[src/rtl/id_ex_stage_fwd_pkg.sv]
// Shared pipeline definitions for the ID/EX stage: forwarding encodings,
// control-bundle layout and default datapath widths.
package id_ex_stage_fwd_pkg;

    localparam int unsigned DEF_DATA_W = 32;
    localparam int unsigned DEF_REG_AW = 5;
    localparam int unsigned DEF_CNT_W  = 16;
    localparam int unsigned FUNCT_W    = 10;

    // Control bundle: {RegWrite, MemtoReg, MemRead, MemWrite, ALUSrc, ALUOp[1:0]}
    localparam int unsigned CTRL_W          = 7;
    localparam int unsigned CTRL_REG_WRITE  = 6;
    localparam int unsigned CTRL_MEM_TO_REG = 5;
    localparam int unsigned CTRL_MEM_READ   = 4;
    localparam int unsigned CTRL_MEM_WRITE  = 3;
    localparam int unsigned CTRL_ALU_SRC    = 2;
    localparam int unsigned CTRL_ALU_OP_HI  = 1;
    localparam int unsigned CTRL_ALU_OP_LO  = 0;

    typedef enum logic [1:0] {
        FWD_EX  = 2'b00,
        FWD_WB  = 2'b01,
        FWD_MEM = 2'b10
    } fwd_sel_e;

    typedef struct packed {
        logic       reg_write;
        logic       mem_to_reg;
        logic       mem_read;
        logic       mem_write;
        logic       alu_src;
        logic [1:0] alu_op;
    } ctrl_t;

endpackage

[src/rtl/id_ex_stage_fwd_if.sv]
// ID/EX stage bus: ID-side operands and control, hazard inputs from MEM/WB,
// and the registered EX-side view including the forwarding selects.
interface id_ex_stage_fwd_if
    import id_ex_stage_fwd_pkg::*;
#(
    parameter int unsigned DATA_W = DEF_DATA_W,
    parameter int unsigned REG_AW = DEF_REG_AW,
    parameter int unsigned CNT_W  = DEF_CNT_W
);
    logic                stall_i;
    logic                flush_i;
    logic [DATA_W-1:0]   RS1data_i;
    logic [DATA_W-1:0]   RS2data_i;
    logic [DATA_W-1:0]   imm_i;
    logic [REG_AW-1:0]   RS1addr_i;
    logic [REG_AW-1:0]   RS2addr_i;
    logic [REG_AW-1:0]   RDaddr_i;
    logic [FUNCT_W-1:0]  funct_i;
    logic                RegWrite_i;
    logic                MemtoReg_i;
    logic                MemRead_i;
    logic                MemWrite_i;
    logic                ALUSrc_i;
    logic [1:0]          ALUOp_i;
    logic [REG_AW-1:0]   EXMEM_RDaddr_i;
    logic                EXMEM_RegWrite_i;
    logic [REG_AW-1:0]   MEMWB_RDaddr_i;
    logic                MEMWB_RegWrite_i;

    logic [DATA_W-1:0]   RS1data_o;
    logic [DATA_W-1:0]   RS2data_o;
    logic [DATA_W-1:0]   imm_o;
    logic [REG_AW-1:0]   RS1addr_o;
    logic [REG_AW-1:0]   RS2addr_o;
    logic [REG_AW-1:0]   RDaddr_o;
    logic [FUNCT_W-1:0]  funct_o;
    logic                RegWrite_o;
    logic                MemtoReg_o;
    logic                MemRead_o;
    logic                MemWrite_o;
    logic                ALUSrc_o;
    logic [1:0]          ALUOp_o;
    logic                valid_o;
    logic [1:0]          ForwardA_o;
    logic [1:0]          ForwardB_o;
    logic [CNT_W-1:0]    bubble_cnt_o;

    modport slave (
        input  stall_i, flush_i, RS1data_i, RS2data_i, imm_i,
               RS1addr_i, RS2addr_i, RDaddr_i, funct_i,
               RegWrite_i, MemtoReg_i, MemRead_i, MemWrite_i, ALUSrc_i, ALUOp_i,
               EXMEM_RDaddr_i, EXMEM_RegWrite_i, MEMWB_RDaddr_i, MEMWB_RegWrite_i,
        output RS1data_o, RS2data_o, imm_o, RS1addr_o, RS2addr_o, RDaddr_o, funct_o,
               RegWrite_o, MemtoReg_o, MemRead_o, MemWrite_o, ALUSrc_o, ALUOp_o,
               valid_o, ForwardA_o, ForwardB_o, bubble_cnt_o
    );

    modport master (
        output stall_i, flush_i, RS1data_i, RS2data_i, imm_i,
               RS1addr_i, RS2addr_i, RDaddr_i, funct_i,
               RegWrite_i, MemtoReg_i, MemRead_i, MemWrite_i, ALUSrc_i, ALUOp_i,
               EXMEM_RDaddr_i, EXMEM_RegWrite_i, MEMWB_RDaddr_i, MEMWB_RegWrite_i,
        input  RS1data_o, RS2data_o, imm_o, RS1addr_o, RS2addr_o, RDaddr_o, funct_o,
               RegWrite_o, MemtoReg_o, MemRead_o, MemWrite_o, ALUSrc_o, ALUOp_o,
               valid_o, ForwardA_o, ForwardB_o, bubble_cnt_o
    );

endinterface

[src/rtl/id_ex_stage_fwd_fwd_select.sv]
// Forwarding select for one EX source operand: MEM result beats WB result,
// and x0 is never forwarded.
module id_ex_stage_fwd_fwd_select
    import id_ex_stage_fwd_pkg::*;
#(
    parameter int unsigned REG_AW = DEF_REG_AW
) (
    input  logic [REG_AW-1:0] rs_addr,
    input  logic [REG_AW-1:0] exmem_rd_addr,
    input  logic              exmem_reg_write,
    input  logic [REG_AW-1:0] memwb_rd_addr,
    input  logic              memwb_reg_write,
    output fwd_sel_e          fwd_sel_c
);

    always_comb begin
        fwd_sel_c = FWD_EX;
        if (exmem_reg_write && (exmem_rd_addr != '0) && (exmem_rd_addr == rs_addr)) begin
            fwd_sel_c = FWD_MEM;
        end else if (memwb_reg_write && (memwb_rd_addr != '0) && (memwb_rd_addr == rs_addr)) begin
            fwd_sel_c = FWD_WB;
        end
    end

endmodule

[src/rtl/id_ex_stage_fwd.sv]
// ID/EX pipeline register with stall/flush handling, a saturating bubble
// counter, and the ForwardA/ForwardB selects for the EX operand muxes.
module id_ex_stage_fwd
    import id_ex_stage_fwd_pkg::*;
#(
    parameter int unsigned DATA_W = DEF_DATA_W,
    parameter int unsigned REG_AW = DEF_REG_AW,
    parameter int unsigned CNT_W  = DEF_CNT_W
) (
    input logic               clk_i,
    input logic               rst_i,
    id_ex_stage_fwd_if.slave  bus
);

    localparam logic [CNT_W-1:0] CNT_MAX = '1;

    logic [DATA_W-1:0]  rs1_data_q;
    logic [DATA_W-1:0]  rs2_data_q;
    logic [DATA_W-1:0]  imm_q;
    logic [REG_AW-1:0]  rs1_addr_q;
    logic [REG_AW-1:0]  rs2_addr_q;
    logic [REG_AW-1:0]  rd_addr_q;
    logic [FUNCT_W-1:0] funct_q;
    ctrl_t              ctrl_d;
    ctrl_t              ctrl_q;
    logic               valid_q;
    logic [CNT_W-1:0]   bubble_cnt_q;
    fwd_sel_e           fwd_a_c;
    fwd_sel_e           fwd_b_c;

    // Gather ID control bits into the bundle
    always_comb begin
        ctrl_d            = '0;
        ctrl_d.reg_write  = bus.RegWrite_i;
        ctrl_d.mem_to_reg = bus.MemtoReg_i;
        ctrl_d.mem_read   = bus.MemRead_i;
        ctrl_d.mem_write  = bus.MemWrite_i;
        ctrl_d.alu_src    = bus.ALUSrc_i;
        ctrl_d.alu_op     = bus.ALUOp_i;
    end

    // Stage register: reset > flush (bubble) > stall (hold) > load
    always_ff @(posedge clk_i) begin
        if (rst_i || bus.flush_i) begin
            rs1_data_q <= '0;
            rs2_data_q <= '0;
            imm_q      <= '0;
            rs1_addr_q <= '0;
            rs2_addr_q <= '0;
            rd_addr_q  <= '0;
            funct_q    <= '0;
            ctrl_q     <= '0;
            valid_q    <= 1'b0;
        end else if (!bus.stall_i) begin
            rs1_data_q <= bus.RS1data_i;
            rs2_data_q <= bus.RS2data_i;
            imm_q      <= bus.imm_i;
            rs1_addr_q <= bus.RS1addr_i;
            rs2_addr_q <= bus.RS2addr_i;
            rd_addr_q  <= bus.RDaddr_i;
            funct_q    <= bus.funct_i;
            ctrl_q     <= ctrl_d;
            valid_q    <= 1'b1;
        end
    end

    // Saturating count of inserted bubbles
    always_ff @(posedge clk_i) begin
        if (rst_i) begin
            bubble_cnt_q <= '0;
        end else if (bus.flush_i && (bubble_cnt_q != CNT_MAX)) begin
            bubble_cnt_q <= bubble_cnt_q + CNT_W'(1);
        end
    end

    id_ex_stage_fwd_fwd_select #(.REG_AW(REG_AW)) u_fwd_a (
        .rs_addr         (rs1_addr_q),
        .exmem_rd_addr   (bus.EXMEM_RDaddr_i),
        .exmem_reg_write (bus.EXMEM_RegWrite_i),
        .memwb_rd_addr   (bus.MEMWB_RDaddr_i),
        .memwb_reg_write (bus.MEMWB_RegWrite_i),
        .fwd_sel_c       (fwd_a_c)
    );

    id_ex_stage_fwd_fwd_select #(.REG_AW(REG_AW)) u_fwd_b (
        .rs_addr         (rs2_addr_q),
        .exmem_rd_addr   (bus.EXMEM_RDaddr_i),
        .exmem_reg_write (bus.EXMEM_RegWrite_i),
        .memwb_rd_addr   (bus.MEMWB_RDaddr_i),
        .memwb_reg_write (bus.MEMWB_RegWrite_i),
        .fwd_sel_c       (fwd_b_c)
    );

    assign bus.RS1data_o    = rs1_data_q;
    assign bus.RS2data_o    = rs2_data_q;
    assign bus.imm_o        = imm_q;
    assign bus.RS1addr_o    = rs1_addr_q;
    assign bus.RS2addr_o    = rs2_addr_q;
    assign bus.RDaddr_o     = rd_addr_q;
    assign bus.funct_o      = funct_q;
    assign bus.RegWrite_o   = ctrl_q.reg_write;
    assign bus.MemtoReg_o   = ctrl_q.mem_to_reg;
    assign bus.MemRead_o    = ctrl_q.mem_read;
    assign bus.MemWrite_o   = ctrl_q.mem_write;
    assign bus.ALUSrc_o     = ctrl_q.alu_src;
    assign bus.ALUOp_o      = ctrl_q.alu_op;
    assign bus.valid_o      = valid_q;
    assign bus.ForwardA_o   = fwd_a_c;
    assign bus.ForwardB_o   = fwd_b_c;
    assign bus.bubble_cnt_o = bubble_cnt_q;

endmodule

[src/flat_wrapper.sv]
// flat-port wrapper written by rule: the top's interface ports become plain ports
module id_ex_stage_fwd_flat import id_ex_stage_fwd_pkg::*;
#(
    parameter int unsigned DATA_W = DEF_DATA_W,
    parameter int unsigned REG_AW = DEF_REG_AW,
    parameter int unsigned CNT_W  = DEF_CNT_W
)
  (clk_i, rst_i, bus_stall_i, bus_flush_i, bus_RS1data_i, bus_RS2data_i, bus_imm_i, bus_RS1addr_i, bus_RS2addr_i, bus_RDaddr_i, bus_funct_i, bus_RegWrite_i, bus_MemtoReg_i, bus_MemRead_i, bus_MemWrite_i, bus_ALUSrc_i, bus_ALUOp_i, bus_EXMEM_RDaddr_i, bus_EXMEM_RegWrite_i, bus_MEMWB_RDaddr_i, bus_MEMWB_RegWrite_i, bus_RS1data_o, bus_RS2data_o, bus_imm_o, bus_RS1addr_o, bus_RS2addr_o, bus_RDaddr_o, bus_funct_o, bus_RegWrite_o, bus_MemtoReg_o, bus_MemRead_o, bus_MemWrite_o, bus_ALUSrc_o, bus_ALUOp_o, bus_valid_o, bus_ForwardA_o, bus_ForwardB_o, bus_bubble_cnt_o);
  id_ex_stage_fwd_if #(.DATA_W(DATA_W), .REG_AW(REG_AW), .CNT_W(CNT_W)) bus_i ();
  input logic clk_i;
  input logic rst_i;
  input wire logic [$bits(bus_i.stall_i)-1:0] bus_stall_i;
  input wire logic [$bits(bus_i.flush_i)-1:0] bus_flush_i;
  input wire logic [$bits(bus_i.RS1data_i)-1:0] bus_RS1data_i;
  input wire logic [$bits(bus_i.RS2data_i)-1:0] bus_RS2data_i;
  input wire logic [$bits(bus_i.imm_i)-1:0] bus_imm_i;
  input wire logic [$bits(bus_i.RS1addr_i)-1:0] bus_RS1addr_i;
  input wire logic [$bits(bus_i.RS2addr_i)-1:0] bus_RS2addr_i;
  input wire logic [$bits(bus_i.RDaddr_i)-1:0] bus_RDaddr_i;
  input wire logic [$bits(bus_i.funct_i)-1:0] bus_funct_i;
  input wire logic [$bits(bus_i.RegWrite_i)-1:0] bus_RegWrite_i;
  input wire logic [$bits(bus_i.MemtoReg_i)-1:0] bus_MemtoReg_i;
  input wire logic [$bits(bus_i.MemRead_i)-1:0] bus_MemRead_i;
  input wire logic [$bits(bus_i.MemWrite_i)-1:0] bus_MemWrite_i;
  input wire logic [$bits(bus_i.ALUSrc_i)-1:0] bus_ALUSrc_i;
  input wire logic [$bits(bus_i.ALUOp_i)-1:0] bus_ALUOp_i;
  input wire logic [$bits(bus_i.EXMEM_RDaddr_i)-1:0] bus_EXMEM_RDaddr_i;
  input wire logic [$bits(bus_i.EXMEM_RegWrite_i)-1:0] bus_EXMEM_RegWrite_i;
  input wire logic [$bits(bus_i.MEMWB_RDaddr_i)-1:0] bus_MEMWB_RDaddr_i;
  input wire logic [$bits(bus_i.MEMWB_RegWrite_i)-1:0] bus_MEMWB_RegWrite_i;
  output wire logic [$bits(bus_i.RS1data_o)-1:0] bus_RS1data_o;
  output wire logic [$bits(bus_i.RS2data_o)-1:0] bus_RS2data_o;
  output wire logic [$bits(bus_i.imm_o)-1:0] bus_imm_o;
  output wire logic [$bits(bus_i.RS1addr_o)-1:0] bus_RS1addr_o;
  output wire logic [$bits(bus_i.RS2addr_o)-1:0] bus_RS2addr_o;
  output wire logic [$bits(bus_i.RDaddr_o)-1:0] bus_RDaddr_o;
  output wire logic [$bits(bus_i.funct_o)-1:0] bus_funct_o;
  output wire logic [$bits(bus_i.RegWrite_o)-1:0] bus_RegWrite_o;
  output wire logic [$bits(bus_i.MemtoReg_o)-1:0] bus_MemtoReg_o;
  output wire logic [$bits(bus_i.MemRead_o)-1:0] bus_MemRead_o;
  output wire logic [$bits(bus_i.MemWrite_o)-1:0] bus_MemWrite_o;
  output wire logic [$bits(bus_i.ALUSrc_o)-1:0] bus_ALUSrc_o;
  output wire logic [$bits(bus_i.ALUOp_o)-1:0] bus_ALUOp_o;
  output wire logic [$bits(bus_i.valid_o)-1:0] bus_valid_o;
  output wire logic [$bits(bus_i.ForwardA_o)-1:0] bus_ForwardA_o;
  output wire logic [$bits(bus_i.ForwardB_o)-1:0] bus_ForwardB_o;
  output wire logic [$bits(bus_i.bubble_cnt_o)-1:0] bus_bubble_cnt_o;
  assign bus_i.stall_i = bus_stall_i;
  assign bus_i.flush_i = bus_flush_i;
  assign bus_i.RS1data_i = bus_RS1data_i;
  assign bus_i.RS2data_i = bus_RS2data_i;
  assign bus_i.imm_i = bus_imm_i;
  assign bus_i.RS1addr_i = bus_RS1addr_i;
  assign bus_i.RS2addr_i = bus_RS2addr_i;
  assign bus_i.RDaddr_i = bus_RDaddr_i;
  assign bus_i.funct_i = bus_funct_i;
  assign bus_i.RegWrite_i = bus_RegWrite_i;
  assign bus_i.MemtoReg_i = bus_MemtoReg_i;
  assign bus_i.MemRead_i = bus_MemRead_i;
  assign bus_i.MemWrite_i = bus_MemWrite_i;
  assign bus_i.ALUSrc_i = bus_ALUSrc_i;
  assign bus_i.ALUOp_i = bus_ALUOp_i;
  assign bus_i.EXMEM_RDaddr_i = bus_EXMEM_RDaddr_i;
  assign bus_i.EXMEM_RegWrite_i = bus_EXMEM_RegWrite_i;
  assign bus_i.MEMWB_RDaddr_i = bus_MEMWB_RDaddr_i;
  assign bus_i.MEMWB_RegWrite_i = bus_MEMWB_RegWrite_i;
  assign bus_RS1data_o = bus_i.RS1data_o;
  assign bus_RS2data_o = bus_i.RS2data_o;
  assign bus_imm_o = bus_i.imm_o;
  assign bus_RS1addr_o = bus_i.RS1addr_o;
  assign bus_RS2addr_o = bus_i.RS2addr_o;
  assign bus_RDaddr_o = bus_i.RDaddr_o;
  assign bus_funct_o = bus_i.funct_o;
  assign bus_RegWrite_o = bus_i.RegWrite_o;
  assign bus_MemtoReg_o = bus_i.MemtoReg_o;
  assign bus_MemRead_o = bus_i.MemRead_o;
  assign bus_MemWrite_o = bus_i.MemWrite_o;
  assign bus_ALUSrc_o = bus_i.ALUSrc_o;
  assign bus_ALUOp_o = bus_i.ALUOp_o;
  assign bus_valid_o = bus_i.valid_o;
  assign bus_ForwardA_o = bus_i.ForwardA_o;
  assign bus_ForwardB_o = bus_i.ForwardB_o;
  assign bus_bubble_cnt_o = bus_i.bubble_cnt_o;
  id_ex_stage_fwd #(.DATA_W(DATA_W), .REG_AW(REG_AW), .CNT_W(CNT_W)) u_core (.clk_i(clk_i), .rst_i(rst_i), .bus(bus_i));
endmodule
[config.mk]
export PLATFORM = asap7
export DESIGN_NAME = id_ex_stage_fwd_flat
export DESIGN_NICKNAME = d
export VERILOG_FILES = /design/src/rtl/id_ex_stage_fwd_pkg.sv /design/src/rtl/id_ex_stage_fwd_if.sv /design/src/rtl/id_ex_stage_fwd_fwd_select.sv /design/src/rtl/id_ex_stage_fwd.sv /design/src/flat_wrapper.sv
export SDC_FILE = /design/constraint.sdc
export NUM_CORES = 1
export LEC_CHECK = 0
export BUFFER_PORTS_ARGS = -buffer_cell BUFx2_ASAP7_75t_R
export CORE_ASPECT_RATIO = 0.6
export CORE_MARGIN = 1
export CORE_UTILIZATION = 35
export CORNER = TC
export DETAILED_ROUTE_END_ITERATION = 12
export SETUP_SLACK_MARGIN = 5.0
export SYNTH_ARGS = -nofsm -noshare
export SYNTH_HDL_FRONTEND = slang
export SYNTH_SLANG_ARGS = --single-unit
[constraint.sdc]
# times in ps, capacitances in fF
create_clock -name clk_i -period 220 [get_ports clk_i]
set_input_delay 44 -clock clk_i [delete_from_list [all_inputs] [get_ports clk_i]]
set_output_delay 44 -clock clk_i [all_outputs]
set_load 0.5 [all_outputs]
==> run metrics, run 1 <==
most frequent cells in the layout BUFx3, DFFHQNx1, BUFx2; core area 250 um2; Worst Skew 5.53 ps; share of cells above drive strength 1 69.1%; CP Launch Type flop; Vias/cell 6.39; register area share after synthesis 47.3%; RSZ-0062 raised after global routing yes; Hold Startpoint bus_imm_i[16]; Internal 1560 uW; die area 325 um2; R2R Setup Slk -25 ps; initial core utilization 35.8%; Syn Nets 835; Rows 45; Synth Cell Area 89.4 um2; LEAKAGE 0.141 uW; Slowest cell on crit path DFFHQNx1; TritonCTS buffer count 17; TritonRoute pass-1 iters 4; FF-to-FF Start u_core.bus.bubble_cnt_o[4]$_SDFFE_PP0P_; die outline width 22.6 um; IO Port Bufs 292; Worst Max-Slew Pin Slew 124 ps; Clock Sinks 145; Syn Inst Count 691; Final ANT Viol Nets 0; reg2reg end u_core.bus.bubble_cnt_o[3]$_SDFFE_PP0P_; I/O Pins 293; Slew headroom 61.2%; Final min period 320 ps; post-route setup slack -99.7 ps; Ys Warns 1; GP Congestion 0.543; Logic pwr share 13.7%; clk buf depth 2; worst path cell trace XOR2x2 > AND5x2 > NAND2x1 > AND4x1 > BUFx3; CP max stage delay 63 ps; CTS H-Tree Depth 4; n_diodes 0; most common cell after layout, fill and taps aside BUFx3; PwrDens 15,300 mW/mm2; DRT iter0 DRCs 189; Hold Vio Cnt, Final 0; Reg power frac 41.5%; CP top delay family simple AND/OR/NAND/NOR gates; first-pass GRT wire length 3540 um; Vias 7,434; vias in the first global route 6,754; largest net degree at the start of global routing 67; Distinct cells, synth 26; dpl hpwl 1700 um; nets@finish 1,204; worst r2r path cells 6; Worst EP arrival 276 ps; Die H 14.4 um; CP endpoint kind output port; total power 1990 uW; GRT overflow 0; hold depth 3; clock latency on the worst-skew pair 86 ps; Max-Cap Viols 0; switching share of power 21.9%; GR Util All Layers 8.67%; Max IR drop VDD 6.67 mV; root buf cell BUFx4; clk slew on worst S/H paths 17 ps; Detailed Route WL 2380 um; worst-path fanout max 3; Crit Path Class flop to output port; clock power share 44.8%; max frequency 3.13 GHz; syn_area_per_cell 0.129 um2; Synth-to-Final Area Change 45.4%; Final Cycle Share 145%; CTS tree built; failing checks setup timing; Net Sw Power 436 uW; Final setup viols 44; outcome complete, but fails checks; Hold WC Path Type input port to flop; crit path buf inv count 1; max-slew violation count 0; Hold Path End u_core.bus.imm_o[16]$_SDFFE_PP0N_; Critical Path RT 176 ps; post-layout util 52.0%; DR DRC count 0; flops & latches, synth 145; DR WL/cell 2.05 um
## Yosys cell counts
cell,n,area (um2)
OR4x1,6,0.612
OR5x1,1,0.117
OR3x1,5,0.437
AOI211x1,2,0.350
XOR2x2,20,3.21
AO21x1,9,0.787
AND3x1,8,0.700
BUFx3,1,0.0875
NAND2x1,5,0.437
OR3x2,1,0.102
OA211x2,132,15.4
OAI21x1,1,0.117
OR2x2,129,11.3
INVx1,150,6.56
OR5x2,1,0.131
BUFx2,44,3.21
BUFx6f,1,0.146
AOI21x1,7,0.816
NAND3x1,1,0.160
NOR2x1,4,0.350
AND5x1,5,0.583
AND4x1,4,0.408
NOR3x1,3,0.481
DFFHQNx1,145,42.3
OR4x2,1,0.117
OA21x2,5,0.510
## power by group through the flow
| stage | clock, uW | sequential, uW | combinational, uW |
|---|---|---|---|
| after floorplan | 0 | 851 | 142 |
| after global placement | 0 | 852 | 244 |
| after detailed placement | 0 | 852 | 244 |
| after CTS | 906 | 827 | 267 |
| after global routing | 933 | 826 | 286 |
| final | 894 | 827 | 273 |
## repair_timing
action	in CTS	in global routing
gates resized for setup	153	27
hold buffers	1	0
hold endpoints to repair	3	0
setup endpoints to repair	142	165
pin swaps	19	14
setup buffers	40	24
gates cloned	0	0
## state kept, by name, summed over array words and instances, names as in the netlist
name,flops
u_core.bus.RS2addr_o,5
u_core.bus.RS1data_o,32
u_core.bus.ALUOp_o,2
u_core.bus.imm_o,32
u_core.bus.RS2data_o,32
u_core.bus.RDaddr_o,5
u_core.bus.MemtoReg_o,1
u_core.bus.MemWrite_o,1
u_core.bus.valid_o,1
u_core.bus.RegWrite_o,1
u_core.bus.MemRead_o,1
u_core.bus.ALUSrc_o,1
u_core.bus.RS1addr_o,5
u_core.bus.funct_o,10
u_core.bus.bubble_cnt_o,16
## per-stage QoR
| step | instances | cell area [um2] | hold WS [ps] | setup WS (ps) | TNS, ps |
|---|---|---|---|---|---|
| after CTS | 1142 | 128 | 6.13 | -104 | -1121 |
| final | 1163 | 130 | 10.3 | -99.7 | -1010 |
| after global routing | 1163 | 130 | 2.86 | -115 | -1715 |
| after detailed placement | 1070 | 115 | 67.7 | -19.6 | -154 |
| after global placement | 1070 | 115 | 67.3 | -17.4 | -129 |
| after floorplan | 691 | 89.4 | 54.6 | -25.3 | -93.6 |
## metal layers
metal	up-vias	wire [um]	part of all wire [%]	track usage, %
M4	195	338	14	5.62
M6	4	3	0.13	0.137
M7	-	0	0	0
M3	563	894	38	12.7
M2	3692	976	41	20.9
M1	2976	-	-	-
M5	4	169	7.1	4.13
## cell families (layout without fill, tap and decap cells)
logic type	after synthesis	in the layout	share of synthesized area, %
buffers and inverters	196	578	11.2
and+or+nand+nor	174	174	17.8
AOI/OAI and AO/OA	156	156	20.1
DFF	145	145	47.3
xor gates and xnor gates	20	20	3.59
## worst register-to-register path, delay by kind of cell, from the launching register on
| family | cells | stage delay, ps |
|---|---|---|
| AND/OR/NAND/NOR | 2 | 100 |
| flip-flops | 1 | 54 |
| buffers and inverters | 2 | 44 |
| AO/OA/AOI/OAI | 2 | 37 |
## how the worst max path moves through the flow
stage / slack [ps] / to / cells past startpoint / startpoint
final: -100 / bus_ForwardA_o[0] / 5 / u_core.bus.RS1addr_o[3]$_SDFFE_PP0N_
after global routing: -115 / bus_ForwardA_o[0] / 5 / u_core.bus.RS1addr_o[3]$_SDFFE_PP0N_
after CTS: -104 / bus_ForwardB_o[0] / 5 / u_core.bus.RS2addr_o[1]$_SDFFE_PP0N_
after detailed placement: -20 / bus_ForwardA_o[0] / 6 / bus_EXMEM_RDaddr_i[1]
after global placement: -17 / bus_ForwardA_o[0] / 6 / bus_EXMEM_RDaddr_i[4]
after floorplan: -25 / u_core.bus.bubble_cnt_o[0]$_SDFFE_PP0P_ / 5 / u_core.bus.bubble_cnt_o[12]$_SDFFE_PP0P_
## final cells by class
type | instances | area, um2
Fill cell | 1276 | 120
Tap cell | 90 | 2.62
Sequential cell | 145 | 42.3
Multi-Input combinational cell | 350 | 37.9
Inverter | 150 | 6.93
Clock buffer | 26 | 5.82
Timing Repair Buffer | 396 | 33.8
Clock inverter | 6 | 0.539
Power figures use the tool's default switching activity.
==> run 2: changes to the inputs <==
CORE_MARGIN = not set   (was 1)
CORE_UTILIZATION = 45   (was 35)
PLACE_DENSITY = 0.78   (was not set)
==> run metrics, run 2 (synthesized netlist as in run 1, its figures left out) <==
outcome complete, but fails checks; failing checks setup timing; share of cells above drive strength 1 69.3% (+0.19 points); RSZ-0062 raised after global routing yes; CTS H-Tree Depth 4 (unchanged); Hold Path End u_core.bus.imm_o[18]$_SDFFE_PP0N_; max frequency 3.13 GHz (+0.20%); most common cell after layout, fill and taps aside BUFx3; GR Util All Layers 10.3% (+1.7 points); Hold WC Path Type input port to flop; n_diodes 0 (unchanged); LEAKAGE 0.140 uW (-1.3%); Synth-to-Final Area Change 44.3%; Detailed Route WL 2350 um (-1.6%); Worst Max-Slew Pin Slew 124 ps (-0.00899 ps); die area 261 um2 (-20%); worst path cell trace XOR2x2 > AND5x2 > NAND2x1 > AND4x1 > BUFx3; Die H 12.9 um (-10%); Hold Vio Cnt, Final 0 (unchanged); IO Port Bufs 292 (unchanged); FF-to-FF Start u_core.bus.bubble_cnt_o[4]$_SDFFE_PP0P_; largest net degree at the start of global routing 69 (+3.0%); Vias 7,567 (+1.8%); CP Launch Type flop; crit path buf inv count 1 (unchanged); Max IR drop VDD 7.31 mV (+9.6%); worst r2r path cells 4 (-2); GRT overflow 0 (unchanged); first-pass GRT wire length 3430 um (-3.3%); Worst EP arrival 275 ps (about the same); die outline width 20.2 um (-11%); post-route setup slack -99.0 ps (+0.649 ps); worst-path fanout max 3 (unchanged); TritonCTS buffer count 17 (unchanged); critical path depth 5 (unchanged); Slowest cell on crit path DFFHQNx1; nets@finish 1,203 (-0.083%); post-route cell area 129 um2 (-0.72%); TritonRoute pass-1 iters 4 (unchanged); clk buf depth 2 (unchanged); Final min period 319 ps (-0.649 ps); hold depth 3 (unchanged); DR DRC count 0 (unchanged); Slew headroom 61.2% (about the same); Final setup viols 44 (unchanged); CP top delay family simple AND/OR/NAND/NOR gates; GP Congestion 0.582 (+7.2%); Fillers 944 (-26%); CTS tree built; core area 196 um2 (-22%); I/O Pins 293 (unchanged); Vias/cell 6.58 (+2.9%); Rows 40 (-11%); vias in the first global route 6,903 (+2.2%); clk slew on worst S/H paths 18 ps (about the same); clock latency on the worst-skew pair 86 ps (about the same); reg2reg end u_core.bus.bubble_cnt_o[0]$_SDFFE_PP0P_; most frequent cells in the layout BUFx3, DFFHQNx1, BUFx2; R2R Setup Slk -19 ps (+6 ps); Worst Skew 5.58 ps (+0.0501 ps); initial core utilization 45.6% (+9.9 points); dpl hpwl 1660 um (-2.7%); Final Cycle Share 145% (-0.29 points); max-slew violation count 0 (unchanged); Hold Startpoint bus_imm_i[18]; Crit Path Class flop to output port; Critical Path RT 176 ps (about the same); Final ANT Viol Nets 0 (unchanged); CP max stage delay 62 ps (about the same); DRT iter0 DRCs 218 (+15%); Clock Sinks 145 (unchanged); placed cell area 114 um2 (-0.99%); root buf cell BUFx4; worst slack, placed -19.6 ps (-0.0245 ps); DR WL/cell 2.04 um (-0.44%); CP endpoint kind output port; PwrDens 14,600 mW/mm2 (-5.0%); Max-Cap Viols 0 (unchanged)
[run 2: worst register-to-register path, delay by kind of cell, from the launching register on]
family,cells,stage delay (ps)
AND/OR/NAND/NOR,2,112
flip-flops,1,55
AO/OA/AOI/OAI,2,55
[run 2: worst max path at each step]
stage / to / startpoint / slack (ps)
finish: bus_ForwardA_o[0] / u_core.bus.RS1addr_o[3]$_SDFFE_PP0N_ / -99
floorplan: u_core.bus.bubble_cnt_o[0]$_SDFFE_PP0P_ / u_core.bus.bubble_cnt_o[12]$_SDFFE_PP0P_ / -25
CTS: bus_ForwardB_o[0] / u_core.bus.RS2addr_o[1]$_SDFFE_PP0N_ / -99
global route: bus_ForwardA_o[0] / u_core.bus.RS1addr_o[3]$_SDFFE_PP0N_ / -109
detailed placement: u_core.bus.bubble_cnt_o[0]$_SDFFE_PP0P_ / u_core.bus.bubble_cnt_o[4]$_SDFFE_PP0P_ / -20
global placement: bus_ForwardB_o[0] / bus_EXMEM_RDaddr_i[4] / -17
[run 2: repair_timing]
| item | 4_1_cts | 5_1_grt |
|---|---|---|
| resized for setup | 56 | 126 |
| hold endpoints to repair | 3 | 1 |
| hold buffers | 1 | 1 |
| pin swaps | 31 | 20 |
| endpoints found under the setup margin | 50 | 165 |
| setup buffers | 29 | 35 |
[run 2: power breakdown]
part | total (uW) | internal [uW] | switching [uW]
logic | 269 | 168 | 101
clock network | 786 | 464 | 323
registers | 827 | 817 | 10.3
[run 2: cell type report]
type / count / area, um2 / area share, %
Clock buffer: 22 / 4.68 / 3.63
Clock inverter: 8 / 0.977 / 0.757
Inverter: 150 / 6.88 / 5.33
Multi-Input combinational cell: 350 / 38.4 / 29.8
Sequential cell: 145 / 42.3 / 32.8
Tap cell: 80 / 2.33 / 1.81
Timing Repair Buffer: 395 / 33.4 / 25.9
[run 2: metal layers]
metal  wire length, um  global-route usage (%)
M2                 877                    23.3
M3                 965                    17.2
M4                 379                    7.43
M5                 123                    3.47
M6                   0                       0
M7                   0                       0
[run 2: through the flow]
stage	TNS [ps]	std cells	power [uW]	utilization, %	hold WS, ps
floorplan	-93.6	691	993	-	54.6
global placement	-123	1055	1090	58.0	67.3
detailed placement	-167	1055	1090	58.0	67.8
CTS	-749	1115	1870	62.8	2.04
global route	-1208	1150	1920	65.8	5.88
finish	-847	1150	1880	65.8	10.1
==> run 3: changes to the inputs <==
GPL_TIMING_DRIVEN = 0   (was not set)
==> run metrics, run 3 (synthesized netlist as in run 1, its figures left out) <==
outcome complete, but fails checks; failing checks setup timing; Final setup viols 44 (unchanged); share of cells above drive strength 1 69.7% (+0.45 points); Slew headroom 76.7% (+15 points); CTS H-Tree Depth 4 (unchanged); Worst EP arrival 278 ps (+3 ps); most common cell after layout, fill and taps aside BUFx3; clock latency on the worst-skew pair 85 ps (about the same); Logic pwr share 14.4% (about the same); CTS tree built; Synth-to-Final Area Change 46.3%; PwrDens 14,500 mW/mm2 (-0.64%); DR DRC count 0 (unchanged); I/O Pins 293 (unchanged); Final Cycle Share 146% (+1.2 points); Worst Max-Slew Pin Slew 74.6 ps (-49.6 ps); core area 196 um2 (unchanged); wire length on M3 1050 um (+8.8%); initial core utilization 45.6% (unchanged); post-route cell area 131 um2 (+1.3%); hold depth 3 (unchanged); Max IR drop VDD 6.71 mV (-8.2%); Vias 7,896 (+4.3%); Max-Cap Viols 0 (unchanged); Reg power frac 43.7% (-0.2 points); Fillers 961 (+1.8%); Net Sw Power 442 uW (+1.9%); largest net degree at the start of global routing 17 (-75%); TritonCTS buffer count 17 (unchanged); clk buf depth 2 (unchanged); n_diodes 0 (unchanged); clock power share 42.0% (+0.2 points); max-slew violation count 0 (unchanged); dpl hpwl 1800 um (+8.8%); TritonRoute pass-1 iters 4 (unchanged); post-route setup slack -102 ps (-2.64 ps); post-layout util 66.7% (+0.89 points); Vias/cell 6.64 (+0.93%); Final min period 322 ps (+2.64 ps); die outline width 20.2 um (unchanged); max frequency 3.11 GHz (-0.82%); Internal 1450 uW (+0.33%); switching share of power 23.3% (+0.28 points); nets@finish 1,240 (+3.1%); Clock Sinks 145 (unchanged); CP Launch Type flop; clk slew on worst S/H paths 16 ps (-2 ps); area of the multi-input gates 38.5 um2 (+0.15%); Worst Skew 4.85 ps (-0.726 ps); Final ANT Viol Nets 0 (unchanged); GR Util All Layers 11.2% (+0.85 points); IO Port Bufs 290 (-0.68%); worst-path fanout max 3 (unchanged); LEAKAGE 0.141 uW (+1.4%); root buf cell BUFx4; placed cell area 113 um2 (-0.68%); Hold WC Path Type input port to flop; Hold Vio Cnt, Final 0 (unchanged); worst r2r path cells 4 (unchanged); most frequent cells in the layout BUFx3, BUFx2, DFFHQNx1; vias in the first global route 7,232 (+4.8%); M4 wire length 373 um (-1.6%); first-pass GRT wire length 3680 um (+7.4%); GRT overflow 0 (unchanged); GP Congestion 0.576 (-1.2%); RSZ-0062 raised after global routing yes; Reg area 42.3 um2 (unchanged); Die H 12.9 um (unchanged); DR WL/cell 2.11 um (+3.7%); Detailed Route WL 2510 um (+7.2%); max layer used M5; Crit Path Class flop to output port; DRT iter0 DRCs 218 (unchanged); CP endpoint kind output port; Rows 40 (unchanged); die area 261 um2 (unchanged); WL M2 959 um (+9.4%); Post-Route Hold Slack 4.25 ps (-5.89 ps); Critical Path RT 176 ps (about the same)
## run 3: cell count changes in the layout (fill, tap and decap cells not counted), sizes merged
cell	change
INV	+2
BUF	+38
CKINVDC	-1
## run 3: final cells by class
cell class                      instances  area share [%]
Buffer                                 46            2.64
Clock inverter                          9           0.602
Sequential cell                       145            32.3
Multi-Input combinational cell        350            29.4
Tap cell                               80            1.78
Inverter                              150            5.15
Timing Repair Buffer                  386            24.4
Clock buffer                           23            3.63
## run 3: routing by layer
layer  vias to the layer above  global-route usage, %
M3                         646                   19.1
M1                        3046                      -
M7                           -                      0
M5                           0                   3.87
M4                         180                   6.77
M2                        4024                   25.9
M6                           0                      0
## run 3: worst paths after layout
check | from | endpoint | slack (ps)
max | u_core.bus.RS2addr_o[3]$_SDFFE_PP0N_ | bus_ForwardB_o[0] | -102
min | bus_flush_i | u_core.bus.bubble_cnt_o[0]$_SDFFE_PP0P_ | 4
max reg2reg | u_core.bus.bubble_cnt_o[3]$_SDFFE_PP0P_ | u_core.bus.bubble_cnt_o[0]$_SDFFE_PP0P_ | -24
min reg2reg | u_core.bus.valid_o$_SDFFE_PP0N_ | u_core.bus.valid_o$_SDFFE_PP0N_ | 70
## run 3: worst max-delay path, cell delays in order, from the launching register on
cell	delay (ps)
DFFHQNx1	62
XOR2x2	41
AND5x2	40
NAND2x1	12
AND4x1	19
BUFx3	18
## run 3: power by group through the flow
| stage | clock (uW) | combinational (uW) | sequential (uW) |
|---|---|---|---|
| after floorplan | 0 | 142 | 851 |
| after global placement | 0 | 237 | 852 |
| after detailed placement | 0 | 239 | 852 |
| after CTS | 799 | 250 | 828 |
| after global routing | 828 | 285 | 827 |
| final | 796 | 272 | 827 |
## run 3: per-stage QoR
step           std cells  setup slack (ps)  power [uW]  TNS (ps)
3_3_place_gp        1061             -33.5        1090     -1164
6_report            1189              -102        1900      -898
2_1_floorplan        691             -25.3         993     -93.6
3_5_place_dp        1061             -33.9        1090     -1345
4_1_cts             1141              -101        1880      -856
5_1_grt             1189              -111        1940     -1268
## run 3: what timing repair did
action                                  CTS  global route
gates cloned                              0             0
setup buffers                            47            50
gates resized for setup                  61           113
pin swaps                                27            21
endpoints found under the setup margin   58           165
hold endpoints to repair                  3             0
hold buffers                              1             0
